**src/rtl/des_pkg.sv**
```systemverilog
// Shared DES definitions: block/half/subkey typedefs, controller state
// encoding, the standard permutation and S-box tables, and helpers for
// applying them. Bit 0 of every vector is DES bit 1 (the MSB).
package des_pkg;

  typedef logic [0:63] des_block_t;
  typedef logic [0:31] des_half_t;
  typedef logic [0:47] des_subkey_t;
  typedef logic [0:27] des_cd_t;
  typedef logic [0:55] des_cd_pair_t;

  typedef enum logic [1:0] {
    IDLE = 2'd0,
    RUN  = 2'd1,
    DONE = 2'd2
  } des_state_t;

  // Encrypt rotate amounts per round; decrypt walks this table backwards.
  localparam logic [1:0] SHIFT_SCHED [16] = '{
    2'd1, 2'd1, 2'd2, 2'd2, 2'd2, 2'd2, 2'd2, 2'd2,
    2'd1, 2'd2, 2'd2, 2'd2, 2'd2, 2'd2, 2'd2, 2'd1
  };

  localparam int IP_TBL [64] = '{
    58, 50, 42, 34, 26, 18, 10, 2,
    60, 52, 44, 36, 28, 20, 12, 4,
    62, 54, 46, 38, 30, 22, 14, 6,
    64, 56, 48, 40, 32, 24, 16, 8,
    57, 49, 41, 33, 25, 17,  9, 1,
    59, 51, 43, 35, 27, 19, 11, 3,
    61, 53, 45, 37, 29, 21, 13, 5,
    63, 55, 47, 39, 31, 23, 15, 7
  };

  localparam int FP_TBL [64] = '{
    40, 8, 48, 16, 56, 24, 64, 32,
    39, 7, 47, 15, 55, 23, 63, 31,
    38, 6, 46, 14, 54, 22, 62, 30,
    37, 5, 45, 13, 53, 21, 61, 29,
    36, 4, 44, 12, 52, 20, 60, 28,
    35, 3, 43, 11, 51, 19, 59, 27,
    34, 2, 42, 10, 50, 18, 58, 26,
    33, 1, 41,  9, 49, 17, 57, 25
  };

  localparam int PC1_TBL [56] = '{
    57, 49, 41, 33, 25, 17,  9,
     1, 58, 50, 42, 34, 26, 18,
    10,  2, 59, 51, 43, 35, 27,
    19, 11,  3, 60, 52, 44, 36,
    63, 55, 47, 39, 31, 23, 15,
     7, 62, 54, 46, 38, 30, 22,
    14,  6, 61, 53, 45, 37, 29,
    21, 13,  5, 28, 20, 12,  4
  };

  localparam int PC2_TBL [48] = '{
    14, 17, 11, 24,  1,  5,
     3, 28, 15,  6, 21, 10,
    23, 19, 12,  4, 26,  8,
    16,  7, 27, 20, 13,  2,
    41, 52, 31, 37, 47, 55,
    30, 40, 51, 45, 33, 48,
    44, 49, 39, 56, 34, 53,
    46, 42, 50, 36, 29, 32
  };

  localparam int E_TBL [48] = '{
    32,  1,  2,  3,  4,  5,
     4,  5,  6,  7,  8,  9,
     8,  9, 10, 11, 12, 13,
    12, 13, 14, 15, 16, 17,
    16, 17, 18, 19, 20, 21,
    20, 21, 22, 23, 24, 25,
    24, 25, 26, 27, 28, 29,
    28, 29, 30, 31, 32,  1
  };

  localparam int P_TBL [32] = '{
    16,  7, 20, 21, 29, 12, 28, 17,
     1, 15, 23, 26,  5, 18, 31, 10,
     2,  8, 24, 14, 32, 27,  3,  9,
    19, 13, 30,  6, 22, 11,  4, 25
  };

  // Indexed by {row(b1,b6), column(b2..b5)}, i.e. row*16 + column.
  localparam int SBOX_TBL [8][64] = '{
    '{14, 4,13, 1, 2,15,11, 8, 3,10, 6,12, 5, 9, 0, 7,
       0,15, 7, 4,14, 2,13, 1,10, 6,12,11, 9, 5, 3, 8,
       4, 1,14, 8,13, 6, 2,11,15,12, 9, 7, 3,10, 5, 0,
      15,12, 8, 2, 4, 9, 1, 7, 5,11, 3,14,10, 0, 6,13},
    '{15, 1, 8,14, 6,11, 3, 4, 9, 7, 2,13,12, 0, 5,10,
       3,13, 4, 7,15, 2, 8,14,12, 0, 1,10, 6, 9,11, 5,
       0,14, 7,11,10, 4,13, 1, 5, 8,12, 6, 9, 3, 2,15,
      13, 8,10, 1, 3,15, 4, 2,11, 6, 7,12, 0, 5,14, 9},
    '{10, 0, 9,14, 6, 3,15, 5, 1,13,12, 7,11, 4, 2, 8,
      13, 7, 0, 9, 3, 4, 6,10, 2, 8, 5,14,12,11,15, 1,
      13, 6, 4, 9, 8,15, 3, 0,11, 1, 2,12, 5,10,14, 7,
       1,10,13, 0, 6, 9, 8, 7, 4,15,14, 3,11, 5, 2,12},
    '{ 7,13,14, 3, 0, 6, 9,10, 1, 2, 8, 5,11,12, 4,15,
      13, 8,11, 5, 6,15, 0, 3, 4, 7, 2,12, 1,10,14, 9,
      10, 6, 9, 0,12,11, 7,13,15, 1, 3,14, 5, 2, 8, 4,
       3,15, 0, 6,10, 1,13, 8, 9, 4, 5,11,12, 7, 2,14},
    '{ 2,12, 4, 1, 7,10,11, 6, 8, 5, 3,15,13, 0,14, 9,
      14,11, 2,12, 4, 7,13, 1, 5, 0,15,10, 3, 9, 8, 6,
       4, 2, 1,11,10,13, 7, 8,15, 9,12, 5, 6, 3, 0,14,
      11, 8,12, 7, 1,14, 2,13, 6,15, 0, 9,10, 4, 5, 3},
    '{12, 1,10,15, 9, 2, 6, 8, 0,13, 3, 4,14, 7, 5,11,
      10,15, 4, 2, 7,12, 9, 5, 6, 1,13,14, 0,11, 3, 8,
       9,14,15, 5, 2, 8,12, 3, 7, 0, 4,10, 1,13,11, 6,
       4, 3, 2,12, 9, 5,15,10,11,14, 1, 7, 6, 0, 8,13},
    '{ 4,11, 2,14,15, 0, 8,13, 3,12, 9, 7, 5,10, 6, 1,
      13, 0,11, 7, 4, 9, 1,10,14, 3, 5,12, 2,15, 8, 6,
       1, 4,11,13,12, 3, 7,14,10,15, 6, 8, 0, 5, 9, 2,
       6,11,13, 8, 1, 4,10, 7, 9, 5, 0,15,14, 2, 3,12},
    '{13, 2, 8, 4, 6,15,11, 1,10, 9, 3,14, 5, 0,12, 7,
       1,15,13, 8,10, 3, 7, 4,12, 5, 6,11, 0,14, 9, 2,
       7,11, 4, 1, 9,12,14, 2, 0, 6,10,13,15, 3, 5, 8,
       2, 1,14, 7, 4,10, 8,13,15,12, 9, 0, 3, 5, 6,11}
  };

  function automatic des_block_t des_ip(input des_block_t x);
    des_block_t y;
    for (int i = 0; i < 64; i++) y[i] = x[IP_TBL[i] - 1];
    return y;
  endfunction

  function automatic des_block_t des_fp(input des_block_t x);
    des_block_t y;
    for (int i = 0; i < 64; i++) y[i] = x[FP_TBL[i] - 1];
    return y;
  endfunction

  // Parity bits never appear in PC1_TBL, so they drop out here.
  function automatic des_cd_pair_t des_pc1(input des_block_t x);
    des_cd_pair_t y;
    for (int i = 0; i < 56; i++) y[i] = x[PC1_TBL[i] - 1];
    return y;
  endfunction

  function automatic des_subkey_t des_pc2(input des_cd_pair_t x);
    des_subkey_t y;
    for (int i = 0; i < 48; i++) y[i] = x[PC2_TBL[i] - 1];
    return y;
  endfunction

  function automatic des_subkey_t des_e(input des_half_t x);
    des_subkey_t y;
    for (int i = 0; i < 48; i++) y[i] = x[E_TBL[i] - 1];
    return y;
  endfunction

  function automatic des_half_t des_p(input des_half_t x);
    des_half_t y;
    for (int i = 0; i < 32; i++) y[i] = x[P_TBL[i] - 1];
    return y;
  endfunction

  function automatic des_half_t des_sbox(input des_subkey_t x);
    des_half_t  y;
    logic [5:0] six;
    for (int i = 0; i < 8; i++) begin
      six = x[6*i +: 6];
      y[4*i +: 4] = 4'(SBOX_TBL[i][{six[5], six[0], six[4:1]}]);
    end
    return y;
  endfunction

  function automatic des_cd_t des_rotl(input des_cd_t x, input logic [1:0] n);
    des_cd_t y;
    case (n)
      2'd1:    y = {x[1:27], x[0]};
      2'd2:    y = {x[2:27], x[0:1]};
      default: y = x;
    endcase
    return y;
  endfunction

  function automatic des_cd_t des_rotr(input des_cd_t x, input logic [1:0] n);
    des_cd_t y;
    case (n)
      2'd1:    y = {x[27], x[0:26]};
      2'd2:    y = {x[26:27], x[0:25]};
      default: y = x;
    endcase
    return y;
  endfunction

endpackage

```
**src/rtl/des_feistel_round.sv**
```systemverilog
// One combinational DES round: R' = L ^ P(S(E(R) ^ K)).
module des_feistel_round
  import des_pkg::*;
(
  input  des_half_t   l,
  input  des_half_t   r,
  input  des_subkey_t subkey,
  output des_half_t   r_next
);

  des_subkey_t e_mix;
  des_half_t   s_out;

  // Expansion, key mix, substitution, permutation, then fold into L.
  always_comb begin
    e_mix  = des_e(r) ^ subkey;
    s_out  = des_sbox(e_mix);
    r_next = l ^ des_p(s_out);
  end

endmodule

```
**src/rtl/des_iter_ctrl.sv**
```systemverilog
// Iterative DES controller: one Feistel round per clock with on-the-fly
// subkey generation, IP on accept and swap+FP folded into the last round.
//
//   state | meaning
//   ------+-----------------------------------------------------------
//   IDLE  | in_ready high, waiting for a job
//   RUN   | one round per cycle, rnd_q = 0 .. NUM_ROUNDS-1
//   DONE  | out_valid high, text_out held until out_ready
module des_iter_ctrl
  import des_pkg::*;
#(
  parameter int unsigned NUM_ROUNDS = 16
) (
  input  logic        clk,
  input  logic        rst_n,
  input  logic        in_valid,
  output logic        in_ready,
  input  logic [0:63] text_in,
  input  logic [0:63] key_in,
  input  logic        decrypt,
  output logic        out_valid,
  input  logic        out_ready,
  output logic [0:63] text_out,
  output logic        busy
);

  localparam logic [3:0] LAST_RND = 4'(NUM_ROUNDS - 1);

  des_state_t   state_q, state_d;
  des_half_t    l_q, r_q, f_out;
  des_cd_t      c_q, d_q, c_nxt, d_nxt;
  logic [3:0]   rnd_q;
  logic         mode_q;
  des_block_t   text_out_q, ip_blk, fp_blk;
  des_cd_pair_t pc1_key;
  des_subkey_t  subkey;
  logic [1:0]   shift_amt;
  logic         accept, last_rnd;

  // Key schedule: decrypt replays the encrypt rotations in reverse order,
  // with no rotation before its first round.
  always_comb begin
    shift_amt = 2'd0;
    if (!mode_q) begin
      shift_amt = SHIFT_SCHED[rnd_q];
    end else if (rnd_q != 4'd0) begin
      shift_amt = SHIFT_SCHED[4'd0 - rnd_q];
    end
    c_nxt   = mode_q ? des_rotr(c_q, shift_amt) : des_rotl(c_q, shift_amt);
    d_nxt   = mode_q ? des_rotr(d_q, shift_amt) : des_rotl(d_q, shift_amt);
    subkey  = des_pc2({c_nxt, d_nxt});
    ip_blk  = des_ip(text_in);
    pc1_key = des_pc1(key_in);
    // Final swap: R_next goes to the left half, L_next (= R) to the right.
    fp_blk  = des_fp({f_out, r_q});
  end

  des_feistel_round u_round (
    .l      (l_q),
    .r      (r_q),
    .subkey (subkey),
    .r_next (f_out)
  );

  // State register.
  always_ff @(posedge clk or negedge rst_n) begin
    if (!rst_n) state_q <= IDLE;
    else        state_q <= state_d;
  end

  // Next-state and handshake outputs.
  always_comb begin
    state_d   = state_q;
    in_ready  = 1'b0;
    out_valid = 1'b0;
    busy      = 1'b0;
    accept    = 1'b0;
    last_rnd  = 1'b0;
    case (state_q)
      IDLE: begin
        in_ready = 1'b1;
        if (in_valid) begin
          accept  = 1'b1;
          state_d = RUN;
        end
      end
      RUN: begin
        busy = 1'b1;
        if (rnd_q == LAST_RND) begin
          last_rnd = 1'b1;
          state_d  = DONE;
        end
      end
      DONE: begin
        busy      = 1'b1;
        out_valid = 1'b1;
        if (out_ready) state_d = IDLE;
      end
      default: state_d = IDLE;
    endcase
  end

  // Datapath: load on accept, iterate while running, capture result on last round.
  always_ff @(posedge clk or negedge rst_n) begin
    if (!rst_n) begin
      l_q        <= '0;
      r_q        <= '0;
      c_q        <= '0;
      d_q        <= '0;
      rnd_q      <= '0;
      mode_q     <= 1'b0;
      text_out_q <= '0;
    end else if (accept) begin
      l_q    <= ip_blk[0:31];
      r_q    <= ip_blk[32:63];
      c_q    <= pc1_key[0:27];
      d_q    <= pc1_key[28:55];
      mode_q <= decrypt;
      rnd_q  <= '0;
    end else if (state_q == RUN) begin
      l_q <= r_q;
      r_q <= f_out;
      c_q <= c_nxt;
      d_q <= d_nxt;
      if (last_rnd) text_out_q <= fp_blk;
      else          rnd_q      <= rnd_q + 4'd1;
    end
  end

  assign text_out = text_out_q;

endmodule
```
**config.mk**
```make
export PLATFORM = asap7
export DESIGN_NAME = des_iter_ctrl
export DESIGN_NICKNAME = d
export VERILOG_FILES = /design/src/rtl/des_pkg.sv /design/src/rtl/des_feistel_round.sv /design/src/rtl/des_iter_ctrl.sv
export SDC_FILE = /design/constraint.sdc
export NUM_CORES = 1
export LEC_CHECK = 0
export BUFFER_PORTS_ARGS = -buffer_cell BUFx3_ASAP7_75t_R
export CAP_MARGIN = 5
export CORE_ASPECT_RATIO = 0.6
export CORE_MARGIN = 1.2
export CORE_UTILIZATION = 55
export CORNER = TC
export CTS_BUF_LIST = BUFx16f_ASAP7_75t_R
export DETAILED_ROUTE_END_ITERATION = 10
export PLACE_DENSITY = 0.8
export SYNTH_ARGS = -nofsm -noshare
export SYNTH_HDL_FRONTEND = slang
export SYNTH_SLANG_ARGS = --single-unit
```
**constraint.sdc**
```tcl
# times in ps, capacitances in fF
create_clock -name clk -period 495 [get_ports clk]
set_input_delay 0 -clock clk [delete_from_list [all_inputs] [get_ports clk]]
set_output_delay 0 -clock clk [all_outputs]
set_load 5 [all_outputs]
```
**asap7_excerpts/config.mk**
```make
# From asap7/config.mk (excerpt)
# A value set with ?= is a default, which the design's own settings replace.
export DONT_USE_CELLS          = *x1p*_ASAP7* *xp*_ASAP7*
export DONT_USE_CELLS          += SDF* ICG*
export IO_PLACER_H             ?= M4
export IO_PLACER_V             ?= M5
export PLACE_DENSITY ?= 0.60
export MIN_ROUTING_LAYER       ?= M2
export MIN_CLK_ROUTING_LAYER   ?= M4
export MAX_ROUTING_LAYER       ?= M7
```
**asap7_excerpts/tech.lef**
```lef
# From asap7/lef/asap7_tech_1x_201209.lef (excerpt)
LAYER M2
  TYPE ROUTING ;
  DIRECTION HORIZONTAL ;
  WIDTH 0.018 ;
  PITCH 0.045 0.036 ;
END M2
LAYER M3
  TYPE ROUTING ;
  DIRECTION VERTICAL ;
  PITCH 0.036 ;
  WIDTH 0.018 ;
END M3
LAYER M4
  TYPE ROUTING ;
  DIRECTION HORIZONTAL ;
  PITCH 0.048 ;
  WIDTH 0.024 ;
END M4
LAYER M5
  TYPE ROUTING ;
  DIRECTION VERTICAL ;
  PITCH 0.048 ;
  WIDTH 0.024 ;
END M5
LAYER M6
  TYPE ROUTING ;
  DIRECTION HORIZONTAL ;
  PITCH 0.064 ;
  WIDTH 0.032 ;
END M6
LAYER M7
  TYPE ROUTING ;
  DIRECTION VERTICAL ;
  PITCH 0.064 ;
  WIDTH 0.032 ;
  TYPE ROUTING ;
  DIRECTION VERTICAL ;
END M7
# From asap7/lef/asap7sc7p5t_28_R_1x_220121a.lef (excerpt)
SITE asap7sc7p5t
  CLASS CORE ;
  SIZE 0.054 BY 0.270 ;
END asap7sc7p5t
```
**asap7_excerpts/setRC.tcl**
```tcl
# From asap7/setRC.tcl (excerpt)
# Resistance in kohm and capacitance in fF, per um of wire. Final timing uses extracted values instead.
set_layer_rc -layer M2 -resistance 4.62311E-02 -capacitance 1.84542E-01
set_layer_rc -layer M3 -resistance 3.63251E-02 -capacitance 1.53955E-01
set_layer_rc -layer M4 -resistance 2.03083E-02 -capacitance 1.89434E-01
set_layer_rc -layer M5 -resistance 1.93005E-02 -capacitance 1.71593E-01
set_layer_rc -layer M6 -resistance 1.18619E-02 -capacitance 1.76146E-01
set_layer_rc -layer M7 -resistance 1.25311E-02 -capacitance 1.47030E-01
set_wire_rc -signal -resistance 3.23151E-02 -capacitance 1.73323E-01
set_wire_rc -clock -resistance 5.13971E-02 -capacitance 1.44549E-01
```
**asap7_excerpts/cells.lib**
```liberty
/* An excerpt, not the whole library; the values are those that the flow read. It holds, for a
   selection of cell families, the type with the most total area after synthesis (run 1). Some cells
   of the worst setup path after layout (run 1) are included. Delay tables are given for some arcs
   of that path, cut to the rows and columns near its slews and loads. Of an arc's conditions, only
   those that set its delay on the path are kept. The other tables are samples, cut to their first
   index points. All files have the units and conditions of the first. Everything else is left out.
   */
/* asap7/lib/NLDM/asap7sc7p5t_AO_RVT_TT_nldm_211120.lib.gz */
library (asap7sc7p5t_AO_RVT_TT_nldm_211120) {
  delay_model : table_lookup;
  capacitive_load_unit (1,ff);
  leakage_power_unit : "1pW";
  time_unit : "1ps";
  voltage_unit : "1V";
  nom_temperature : 25;
  nom_voltage : 0.7;
  operating_conditions (PVT_0P7V_25C) {
    process : 1;
    temperature : 25;
    voltage : 0.7;
  }
  cell (AO21x1_ASAP7_75t_R) {
    area : 0.08748;
    leakage_power () {
      value : 121.333;
    }
    pin (Y) {
      direction : output;
      function : "(A1 * A2) + (B)";
    }
    pin (A1) {
      direction : input;
      capacitance : 0.556025;
    }
    pin (A2) {
      direction : input;
      capacitance : 0.57002;
    }
    pin (B) {
      direction : input;
      capacitance : 0.570737;
    }
  }
}
/* asap7/lib/NLDM/asap7sc7p5t_INVBUF_RVT_TT_nldm_220122.lib.gz */
library (asap7sc7p5t_INVBUF_RVT_TT_nldm_211120) {
  lu_table_template (delay_template_7x7_x1) {
    variable_1 : input_net_transition;
    variable_2 : total_output_net_capacitance;
  }
  cell (BUFx6f_ASAP7_75t_R) {
    area : 0.1458;
    pin (Y) {
      direction : output;
      function : "A";
      timing () {
        related_pin : "A";
        timing_sense : positive_unate;
        timing_type : combinational;
        cell_rise (delay_template_7x7_x1) {
          index_1 ("10, 20");
          index_2 ("2.88, 5.76, 11.52");
          values ( \
            "16.4199, 18.8364, 23.095", \
            "19.7255, 22.1322, 26.3731" \
          );
        }
      }
    }
    pin (A) {
      direction : input;
      capacitance : 1.20287;
    }
  }
}
/* asap7/lib/NLDM/asap7sc7p5t_OA_RVT_TT_nldm_211120.lib.gz */
library (asap7sc7p5t_OA_RVT_TT_nldm_211120) {
  lu_table_template (delay_template_7x7_x1) {
    variable_1 : input_net_transition;
    variable_2 : total_output_net_capacitance;
  }
  cell (OA21x2_ASAP7_75t_R) {
    area : 0.10206;
    leakage_power () {
      value : 177.822;
    }
    pin (Y) {
      direction : output;
      function : "(A1 * B) + (A2 * B)";
      timing () {
        related_pin : "B";
        timing_sense : positive_unate;
        timing_type : combinational;
        when : "(A1 * !A2)";
        cell_fall (delay_template_7x7_x1) {
          index_1 ("10, 20");
          index_2 ("1.44, 2.88");
          values ( \
            "18.7101, 21.695", \
            "22.3075, 25.2924" \
          );
        }
      }
    }
    pin (A1) {
      direction : input;
      capacitance : 0.554684;
    }
    pin (A2) {
      direction : input;
      capacitance : 0.584891;
    }
    pin (B) {
      direction : input;
      capacitance : 0.572654;
    }
  }
}
/* asap7/lib/NLDM/asap7sc7p5t_SEQ_RVT_TT_nldm_220123.lib */
library (asap7sc7p5t_SEQ_RVT_TT_nldm_220123) {
  lu_table_template (delay_template_7x7) {
    variable_1 : input_net_transition;
    variable_2 : total_output_net_capacitance;
  }
  power_lut_template (passive_power_template_7x1) {
    variable_1 : input_transition_time;
  }
  cell (DFFASRHQNx1_ASAP7_75t_R) {
    area : 0.37908;
    leakage_power () {
      value : 288.555;
    }
    pin (QN) {
      direction : output;
      function : "IQN";
      timing () {
        related_pin : "CLK";
        timing_sense : non_unate;
        timing_type : rising_edge;
        cell_rise (delay_template_7x7) {
          index_1 ("10, 20, 40");
          index_2 ("1.44, 2.88, 5.76");
          values ( \
            "58.1956, 66.7304, 80.8384", \
            "61.5683, 70.0939, 84.197", \
            "67.1315, 75.668, 89.7751" \
          );
        }
      }
    }
    pin (CLK) {
      direction : input;
      capacitance : 0.462899;
      internal_power () {
        when : "(!D * !RESETN * !SETN * !QN)";
        rise_power (passive_power_template_7x1) {
          index_1 ("5, 10");
          values ( \
            "0.267014, 0.264108" \
          );
        }
      }
    }
    pin (D) {
      direction : input;
      capacitance : 0.561679;
    }
    pin (RESETN) {
      direction : input;
      capacitance : 0.73979;
    }
    pin (SETN) {
      direction : input;
      capacitance : 1.07945;
    }
    ff (IQN,IQNN) {
      clear : "!SETN";
      clocked_on : "CLK";
      next_state : "!D";
      preset : "!RESETN";
    }
  }
}
/* asap7/lib/NLDM/asap7sc7p5t_SIMPLE_RVT_TT_nldm_211120.lib.gz */
library (asap7sc7p5t_SIMPLE_RVT_TT_nldm_211120) {
  lu_table_template (delay_template_7x7_x1) {
    variable_1 : input_net_transition;
    variable_2 : total_output_net_capacitance;
  }
  cell (OR5x1_ASAP7_75t_R) {
    area : 0.11664;
    pin (Y) {
      direction : output;
      function : "(A) + (B) + (C) + (D) + (E)";
      timing () {
        related_pin : "E";
        timing_sense : positive_unate;
        timing_type : combinational;
        cell_fall (delay_template_7x7_x1) {
          index_1 ("10, 20, 40");
          index_2 ("0.72, 1.44");
          values ( \
            "46.5301, 51.051", \
            "48.4148, 52.9409", \
            "51.6454, 56.1852" \
          );
        }
      }
    }
    pin (A) {
      direction : input;
      capacitance : 0.516661;
    }
    pin (B) {
      direction : input;
      capacitance : 0.469667;
    }
    pin (C) {
      direction : input;
      capacitance : 0.468006;
    }
    pin (D) {
      direction : input;
      capacitance : 0.468636;
    }
    pin (E) {
      direction : input;
      capacitance : 0.505944;
    }
  }
  cell (XNOR2x2_ASAP7_75t_R) {
    area : 0.16038;
    leakage_power () {
      value : 236.537;
    }
    pin (Y) {
      direction : output;
      function : "(A * B) + (!A * !B)";
      timing () {
        related_pin : "B";
        timing_sense : positive_unate;
        timing_type : combinational;
        when : "A";
        cell_rise (delay_template_7x7_x1) {
          index_1 ("20, 40, 80, 160");
          index_2 ("2.88, 5.76");
          values ( \
            "30.9165, 37.3785", \
            "36.8211, 43.2759", \
            "45.0216, 51.5942", \
            "56.4018, 63.1445" \
          );
        }
      }
    }
    pin (A) {
      direction : input;
      capacitance : 0.972655;
    }
    pin (B) {
      direction : input;
      capacitance : 0.940348;
    }
  }
}
```
; ---- The excerpt's cells in the synthesized netlist (run 1)
[synth_cell_usage]
columns = cell, n, total_area_um2
row1 = DFFASRHQNx1, 191, 72.404
row2 = XNOR2x2, 121, 19.406
row3 = AO21x1, 206, 18.021
row4 = OA21x2, 154, 15.717
row5 = BUFx6f, 13, 1.895
row6 = OR5x1, 6, 0.700
row7 = other types (46), 1294, 129.383
row8 = total, 1985, 257.527

; ---- Cell delays on the worst setup path of the routed design (run 1)
; Extracted parasitics: loads include the wires, and delays are computed at the effective capacitance, not at the whole load.
[layout_launch]
path_kind = register to register
launch_clock_arrival_ps = 66.3
[layout_path_arcs]
columns = cell, pins, edge_in_out, input_wire_delay_ps, input_transition_ps, output_load_fF, arc_delay_ps
row1 = DFFASRHQNx1, CLK->QN, rise->rise, 0.0, 16.0, 2.59, 66.9
row2 = OA211x2, A1->Y, rise->rise, 0.3, 37.2, 2.84, 39.3
row3 = OA31x2, B1->Y, rise->rise, 0.2, 20.8, 2.72, 35.3
row4 = BUFx6f, A->Y, rise->rise, 0.2, 19.4, 10.68, 24.8
row5 = BUFx4, A->Y, rise->rise, 1.3, 21.7, 6.09, 33.5
row6 = OAI21x1, A2->Y, rise->fall, 0.4, 20.9, 0.98, 12.1
row7 = OA211x2, B->Y, fall->fall, 0.1, 15.9, 1.03, 37.6
row8 = OAI22x1, B1->Y, fall->rise, 0.1, 13.9, 4.91, 30.3
row9 = XNOR2x2, B->Y, rise->rise, 1.8, 55.5, 5.02, 44.2
row10 = XNOR2x2, A->Y, rise->fall, 1.4, 30.1, 0.71, 39.0
row11 = AO221x1, B1->Y, fall->fall, 0.1, 9.5, 0.63, 27.6
row12 = OR5x1, E->Y, fall->fall, 0.0, 11.4, 0.75, 47.0
row13 = OA21x2, B->Y, fall->fall, 0.1, 16.1, 2.36, 22.6
row14 = XOR2x2, B->Y, fall->rise, 0.5, 14.8, 1.94, 37.1
row15 = OA21x2, A1->Y, rise->rise, 0.4, 15.3, 0.91, 22.9
[layout_capture]
t_arrival_ps = 593.6
t_required_ps = 540.1
setup_slack_ps = -53.4

==> impl_metrics.csv, run 1 <==
group,metric,value,unit
cells_and_area,nets,3086,
detailed_routing,via_count,26763,
synthesis,synth_top_area_frac,0.2812,
critical_path,cp.required,540,ps
cells_and_area,drive_gt1_frac,0.5093,
synthesis,synthCells,1985,
synthesis,synth_largest_area_cell,"DFFASRHQNx1",
floorplanning,rows,61,
cells_and_area,diodes,0,
clock_tree,cts_sinks,191,
floorplanning,io_pins,200,
clock_tree,htree_num_levels,4,
sta,max_clock_freq,1.823,GHz
synthesis,synthesis.area,257.5,um2
sta,finClkSkew,9.679,ps
synthesis,ys_types,52,
critical_path,worstPathArrival,594,ps
detailed_routing,vias_per_cell,8.583,
global_routing,grt_pass1_wl,13.22,mm
sta,finalCritPeriodShare,1.108,
clock_tree,numCtsBuffers,17,
clock_tree,clk_pin_slew,16,ps
detailed_routing,drt_pass1_iterations,5,
run,cap_violations,0,
sta,setup_viol,64,
critical_path,end_kind,"flip-flop",
clock_tree,clockBufferDepth,2,
detailed_routing,wl_m3,4.071,mm
cells_and_area,area_delta_synth_final,35.47,%
clock_tree,cts_tree,"built",
sta,fin_tns_setup,-2615,ps
floorplanning,initial_utilization,0.5612,
floorplanning,die_w,30.34,um
detailed_routing,ant_nets,0,
synthesis,synth_most_common_cell,"AO21x1",
detailed_routing,wl_per_cell,2.879,um
synthesis,yosysSeqAreaShare,0.2812,
sta,worstMarginPinSlew,199.4,ps
synthesis,ys_top_cells_by_area,"DFFASRHQNx1, XNOR2x2, AO21x1",
sta,layout_setup_ws,-53.43,ps
detailed_routing,drt-m2-wl,2.442,mm
detailed_routing,first_iter_violations,1115,
detailed_routing,wl,8.977,mm
critical_path,cp-start-kind,"flip-flop",
clock_tree,root_buffer,"BUFx16f",
synthesis,synth-seq-cells,191,
critical_path,critical_path_class,"reg -> reg",
floorplanning,die_area,581.2,um2
hold_path,min_path_type,"in -> reg",
synthesis,synthArstFlopShare,1.000,
critical_path,crit_fanout,6,
synthesis,yosysWarnings,1,
place,hpwlAfterDp,6.198,mm
sta,rsz0062_at_grt,"yes",
outcome,outcome,"finished, violations left",
sta,hold_viol,0,
synthesis,synth_common_cells,"AO21x1, DFFASRHQNx1, INVx1, OA21x2, BUFx2",
sta,drv_slew,0,
sta,relSlewSlack,0.3770,
detailed_routing,drc,0,
place,io_buffers,191,
sta,fin_crit,548.4,ps
synthesis,ys.flop_type,"DFFASRHQNx1",
global_routing,grt.total_usage,0.1794,
place,place_congestion,0.6870,
clock_tree,clock_latency,68,ps
global_routing,overflow,0,
floorplanning,die_y,19.16,um
floorplanning,fp.coreArea,458.9,um2
global_routing,grt_pass1_vias,23487,
outcome,violations,"setup timing",
synthesis,syn_area_per_cell,0.1297,um2
global_routing,grt_max_degree,77,
detailed_routing,wl_m4,2.105,mm
==> sequential cells by signal (all words and copies together) (netlist names) <==
name / cells
l_q: 32
text_out: 64
mode_q: 1
r_q: 32
state_q: 2
d_q: 28
c_q: 28
rnd_q: 4
==> path summary, 6_finish.rpt <==
check,from,to,slack (ps),cells past startpoint
min in group asynchronous,rst_n,d_q[26],6,5
max in group asynchronous,rst_n,l_q[24],411,5
setup / recovery,rnd_q[0],text_out[59],-53,14
setup reg to reg,rnd_q[0],text_out[59],-53,14
hold / removal,key_in[50],c_q[10],4,4
hold reg to reg,d_q[18],d_q[18],73,2
==> metal layers <==
metal	track usage	vias to the layer above	part of all wire
M7	0	-	0
M6	0.001143	0	0.0013
M5	0.03888	16	0.038
M4	0.1036	465	0.23
M3	0.3444	3601	0.45
M2	0.3948	13687	0.27
M1	-	8994	-
==> cells in the final DEF, fill, tap and decap left out, types with 70 or more instances in the layout <==
cell type / instances
AND2x2: 90
AO21x1: 204
AO221x1: 103
AO32x1: 90
BUFx2: 313
BUFx3: 527
BUFx6f: 76
DFFASRHQNx1: 191
INVx1: 163
NAND2x1: 84
NOR2x1: 89
OA211x2: 70
OA21x2: 154
OAI21x1: 93
TIEHIx1: 191
XNOR2x2: 121
==> cell families (layout without fill, tap and decap cells) <==
| kind of cell | Yosys count | in the layout | share of synthesized area |
|---|---|---|---|
| adders and majority gates | 6 | 6 | 0.003057 |
| AOI/OAI and AO/OA | 837 | 837 | 0.3737 |
| DFF | 191 | 191 | 0.2812 |
| xor gates and xnor gates | 149 | 159 | 0.09381 |
| buffers and inverters | 344 | 1124 | 0.08634 |
| and+or+nand+nor | 457 | 457 | 0.1618 |
| other | 1 | 191 | 0.0001698 |
==> through the flow <==
step           hold slack, ps    util  instance area, um2  std cells  setup WS, ps
6_report                3.834  0.7602               348.9       3118        -53.43
5_1_grt                 1.746  0.7602               348.9       3118        -54.75
4_1_cts               0.09140  0.7565               347.2       3103        -35.54
3_5_place_dp            14.83  0.6667               306.0       2689        -52.79
3_3_place_gp            14.09  0.6667               306.0       2689        -41.46
2_1_floorplan          -21.16       -               267.9       2175        -29.68
==> timing repair <==
item                       4_1_cts  5_1_grt
hold buffers                   314        0
cloned                          12        1
setup endpoints to repair       64       64
setup buffers                   57       14
hold endpoints to repair       181        0
pin swaps                       76       38
==> final cells by class <==
class / count / area, um2
clock inverters: 14 / 2.814
fillers: 1931 / 110.1
flip-flops and latches: 191 / 72.40
multi-input cells: 1459 / 166.0
repair buffers: 928 / 82.17
well taps: 153 / 4.461
inverters: 165 / 7.246
clock buffers: 17 / 5.453
tie cells: 191 / 8.354
==> worst max-delay path, cell delays in order (launching register included) <==
cell and delay, ps:
DFFASRHQNx1 67, OA211x2 39, OA31x2 35, BUFx6f 25, BUFx4 33, OAI21x1 12
OA211x2 38, OAI22x1 30, XNOR2x2 44, XNOR2x2 39, AO221x1 28, OR5x1 47
OA21x2 23, XOR2x2 37, OA21x2 23
Power of run 1 is not shown: default switching activity piles up to over one toggle a cycle in this logic, so the estimate is an artifact.
==> inputs of run 2 (changes only) <==
- CORE_UTILIZATION: 55 -> 56
- CTS_BUF_LIST: BUFx16f_ASAP7_75t_R -> BUFx4_ASAP7_75t_R
- PLACE_DENSITY: 0.8 -> 0.81
==> run 2 against run 1 <==
Net effect: the run still ends with setup timing unresolved; count of clock-buffer cells in the layout is 1 higher; register-to-register slack worse by 8 ps; sequential share of layout area is 0.50 points lower; clock skew is 1.3 ps higher; die area is 1.6% lower; wire length is 12% higher; global-route usage is 1.7 points higher; sequential cell count stayed put; fmax is 1.3% lower; highest routed layer unchanged.
==> impl_metrics.csv, run 2 (synthesis results as in run 1) <==
group,metric,value,unit
outcome,outcome,"finished, violations left",
outcome,violations,"setup timing",
global_routing,grt_pass1_wl,14.19,mm
clock_tree,cts_tree,"built",
run,cap_violations,0,
floorplanning,fp.coreArea,447.0,um2
detailed_routing,first_iter_violations,1200,
floorplanning,die_y,19.01,um
floorplanning,die_area,571.9,um2
clock_tree,root_buffer,"BUFx4",
sta,rsz0062_at_grt,"yes",
critical_path,cp.required,576,ps
floorplanning,io_pins,200,
cells_and_area,final_cell_mix,"BUFx2, BUFx3, AO21x1, DFFASRHQNx1, TIEHIx1",
hold_path,min_path_type,"in -> reg",
global_routing,grt_pass1_vias,24912,
detailed_routing,routed.top_layer,"M6",
place,place_inst,2652,
detailed_routing,ant_nets,0,
critical_path,worstPathArrival,637,ps
sta,drv_slew,0,
detailed_routing,wl_m3,4.550,mm
place,io_buffers,191,
floorplanning,initial_utilization,0.5761,
sta,finalCritPeriodShare,1.123,
clock_tree,cts_sinks,191,
detailed_routing,drc,0,
detailed_routing,vias_per_cell,8.755,
global_routing,grt.total_usage,0.1965,
detailed_routing,drt_pass1_iterations,7,
clock_tree,clk_pin_slew,34,ps
sta,fin_tns_setup,-3010,ps
floorplanning,rows,60,
sta,relSlewSlack,0.3569,
detailed_routing,drt-m2-wl,2.485,mm
detailed_routing,wl,10.07,mm
place,hpwlAfterDp,6.125,mm
cells_and_area,nets,3266,
global_routing,grt_max_degree,98,
critical_path,crit_fanout,12,
global_routing,overflow,0,
cells_and_area,utilization,0.7998,
sta,setup_viol,64,
cells_and_area,drive_gt1_frac,0.5401,
cells_and_area,area_delta_synth_final,38.83,%
detailed_routing,wl_m4,2.396,mm
clock_tree,clock_latency,92,ps
sta,hold_viol,0,
place,place_ws,-43.98,ps
critical_path,end_kind,"flip-flop",
floorplanning,die_w,30.08,um
sta,layout_setup_ws,-60.94,ps
critical_path,critical_path_class,"reg -> reg",
sta,worstMarginPinSlew,205.8,ps
sta,finClkSkew,10.93,ps
clock_tree,numCtsBuffers,17,
place,place_congestion,0.6833,
critical_path,cp-start-kind,"flip-flop",
clock_tree,htree_num_levels,4,
cells_and_area,diodes,0,
cells_and_area,largest_reg_flops,64,
clock_tree,clockBufferDepth,2,
detailed_routing,wl_per_cell,3.053,um
sta,max_clock_freq,1.799,GHz
sta,fin_crit,555.9,ps
cells_and_area,layout_commonest_cell,"BUFx2",
cells_and_area,fin_cells,3297,
detailed_routing,via_count,28864,
==> run 2: area by class of cell <==
class                   instances  area, um2
clock buffers                  18      1.837
clock inverters                14      1.983
fillers                      1684      89.49
inverters                     165      7.246
multi-input cells            1462      166.6
flip-flops and latches        191      72.40
well taps                     151      4.403
tie cells                     191      8.354
repair buffers               1105      94.74
==> run 2: through the flow <==
stage | cell area [um2] | hold WS (ps)
5_1_grt | 357.5 | -0.05256
4_1_cts | 352.8 | 0.02305
6_report | 357.5 | 1.350
2_1_floorplan | 267.9 | -21.16
3_3_place_gp | 302.4 | 15.45
3_5_place_dp | 302.4 | 15.75
==> run 2: final timing paths <==
check,to,from,slack [ps],cells past startpoint
worst max-delay path,text_out[17],rnd_q[0],-61,15
min in group asynchronous,text_out[29],rst_n,2,6
worst min register to register,c_q[6],c_q[6],71,2
max in group asynchronous,text_out[32],rst_n,413,6
worst min-delay path,c_q[11],key_in[58],1,6
worst max register to register,text_out[17],rnd_q[0],-61,15
==> run 2: repair_timing <==
item                       CTS  global route
hold endpoints to repair   196             8
hold buffers               515             8
setup endpoints to repair   64            64
gates cloned                14             5
pin swaps                   56            68
setup buffers               51            20
==> run 2: metal layers <==
layer / track usage / vias to the layer above
M1: - / 9353
M3: 0.3715 / 4371
M6: 0.0007471 / 0
M2: 0.4223 / 14391
M5: 0.06015 / 37
M4: 0.1166 / 712
M7: 0 / -
==> run 2: critical path, stage by stage, from the launching register on <==
cell and delay [ps]:
DFFASRHQNx1 72, BUFx3 33, INVx2 13, OA31x2 35, BUFx6f 25, BUFx6f 25
OAI21x1 16, AO32x2 50, AO21x2 36, NAND2x2 33, XNOR2x2 48, AO221x1 31
OA21x2 27, AOI211x1 31, XNOR2x2 45, AO21x1 22
Power of run 2 is left out for the same reason.
==> inputs of run 3 (changes only) <==
- RECOVER_POWER: not set -> 25
==> run 3 against run 2 <==
Net effect: final area is essentially flat; global-route usage stayed put; sequential cell count unchanged; non-clock buffer count stayed put; critical endpoint unchanged; critical path depth did not move; the run ends with slew limit, setup timing unresolved; count of clock-buffer cells in the layout is the same; register-to-register slack about the same; first-iteration DRC count shrank 3.1%; clock skew is 1.6 ps lower; worst setup slack better by 1.3 ps; core utilization fell by 0.072 points; sequential share of layout area hardly changed.
==> impl_metrics.csv, run 3 (synthesis results as in run 1) <==
group,metric,value,unit
critical_path,crit_fanout,12,
sta,layout_setup_ws,-59.61,ps
outcome,outcome,"finished, violations left",
clock_tree,clockBufferDepth,2,
global_routing,grt.total_usage,0.1965,
detailed_routing,drt-m2-wl,2.471,mm
clock_tree,cts_tree,"built",
critical_path,cp_cell_sequence,"BUFx3 -> INVx2 -> OA31x2 -> BUFx6f -> BUFx6f -> OAI21x1 -> AO32x2 -> AO21x2 -> NAND2x2 -> XNOR2x2 -> AO221x1 -> OA21x2 -> AOI211x1 -> XNOR2x2 -> AO21x1",
detailed_routing,vias_per_cell,8.767,
place,hpwlAfterDp,6.125,mm
global_routing,grt_max_degree,98,
sta,drv_slew,141,
cells_and_area,diodes,0,
critical_path,cp.buffers_inverters,4,
detailed_routing,via_count,28906,
critical_path,cp-start-kind,"flip-flop",
place,place_congestion,0.6833,
cells_and_area,drive_gt1_frac,0.5401,
global_routing,overflow,0,
sta,worstMarginPinSlew,382.0,ps
floorplanning,fp.coreArea,447.0,um2
cells_and_area,utilization,0.7991,
cells_and_area,layout_commonest_cell,"BUFx2",
sta,fin_crit,554.6,ps
global_routing,grt_pass1_wl,14.19,mm
detailed_routing,drc,0,
critical_path,end_kind,"flip-flop",
floorplanning,rows,60,
hold_path,min_path_type,"in -> reg",
critical_path,cp.required,576,ps
floorplanning,die_w,30.08,um
clock_tree,numCtsBuffers,17,
clock_tree,clk_pin_slew,34,ps
sta,relSlewSlack,-0.1938,
outcome,violations,"slew limit, setup timing",
sta,max_clock_freq,1.803,GHz
place,place_ws,-43.98,ps
sta,rsz0062_at_grt,"yes",
critical_path,worstPathArrival,635,ps
clock_tree,clock_latency,90,ps
detailed_routing,drt_pass1_iterations,7,
critical_path,cp_slowest_cell,"DFFASRHQNx1",
sta,finClkSkew,9.349,ps
critical_path,critical_path_class,"reg -> reg",
floorplanning,io_pins,200,
floorplanning,die_y,19.01,um
global_routing,grt_pass1_vias,24912,
place,io_buffers,191,
detailed_routing,wl_m4,2.405,mm
detailed_routing,wl_per_cell,3.062,um
floorplanning,die_area,571.9,um2
clock_tree,cts_sinks,191,
sta,setup_viol,64,
clock_tree,root_buffer,"BUFx4",
critical_path,crit_family,"compound AO/OA/AOI/OAI gates",
detailed_routing,wl,10.09,mm
sta,finalCritPeriodShare,1.120,
cells_and_area,largest_reg_flops,64,
cells_and_area,nets,3266,
detailed_routing,ant_nets,0,
cells_and_area,area_delta_synth_final,38.71,%
run,cap_violations,0,
floorplanning,initial_utilization,0.5761,
clock_tree,htree_num_levels,4,
detailed_routing,first_iter_violations,1163,
sta,fin_tns_setup,-3072,ps
detailed_routing,wl_m3,4.579,mm
sta,hold_viol,0,
critical_path,slowest_delay,72,ps
cells_and_area,final_cell_mix,"BUFx2, BUFx3, AO21x1, DFFASRHQNx1, TIEHIx1",
==> run 3: cell types whose count changed in the layout (fill, tap and decap cells not counted) <==
cell	change
BUFx4	+1
BUFx5	-1
BUFx6f	-1
BUFx10	-1
BUFx8	-1
BUFx2	+3
==> run 3: stage by stage <==
| step | cell area (um2) | std cells | hold WS (ps) |
|---|---|---|---|
| CTS | 352.8 | 3264 | 0.02305 |
| detailed placement | 302.4 | 2652 | 15.75 |
| global placement | 302.4 | 2652 | 15.45 |
| floorplan | 267.9 | 2175 | -21.16 |
| finish | 357.2 | 3297 | 2.268 |
| global route | 357.2 | 3297 | -0.05256 |
==> run 3: repair_timing <==
action	4_1_cts	5_1_grt
cloned	14	5
setup buffers	51	20
pin swaps	56	68
hold buffers	515	8
endpoints found under the setup margin	64	64
endpoints found under the hold margin	196	8
==> run 3: layout make-up <==
class                   count  area [um2]
fillers                  1688       89.81
clock inverters            14       1.983
well taps                 151       4.403
tie cells                 191       8.354
repair buffers           1105       94.42
inverters                 165       7.246
flip-flops and latches    191       72.40
clock buffers              18       1.837
multi-input cells        1462       166.6
==> run 3: final timing paths <==
| path | from | to | slack [ps] | cells after the start |
|---|---|---|---|---|
| max | rnd_q[0] | text_out[17] | -60 | 15 |
| min | key_in[35] | c_q[0] | 2 | 6 |
| max reg2reg | rnd_q[0] | text_out[17] | -60 | 15 |
| min reg2reg | c_q[6] | c_q[6] | 70 | 2 |
| max in group asynchronous | rst_n | d_q[3] | 330 | 6 |
| min in group asynchronous | rst_n | r_q[25] | 59 | 6 |
==> run 3: worst register-to-register path: stages, from the launching register on <==
cell         delay [ps]
DFFASRHQNx1          72
BUFx3                33
INVx2                13
OA31x2               35
BUFx6f               25
BUFx6f               26
OAI21x1              17
AO32x2               50
AO21x2               37
NAND2x2              34
XNOR2x2              50
AO221x1              32
OA21x2               27
AOI211x1             29
XNOR2x2              46
AO21x1               22
==> run 3: per-layer routing <==
metal / vias to the layer above / part of all wire / GRT usage
M7: - / 0 / 0
M4: 726 / 0.24 / 0.1166
M5: 39 / 0.060 / 0.06015
M6: 0 / 0.0026 / 0.0007471
M1: 9355 / - / -
M2: 14362 / 0.24 / 0.4223
M3: 4424 / 0.45 / 0.3715
Power of run 3 is left out for the same reason.
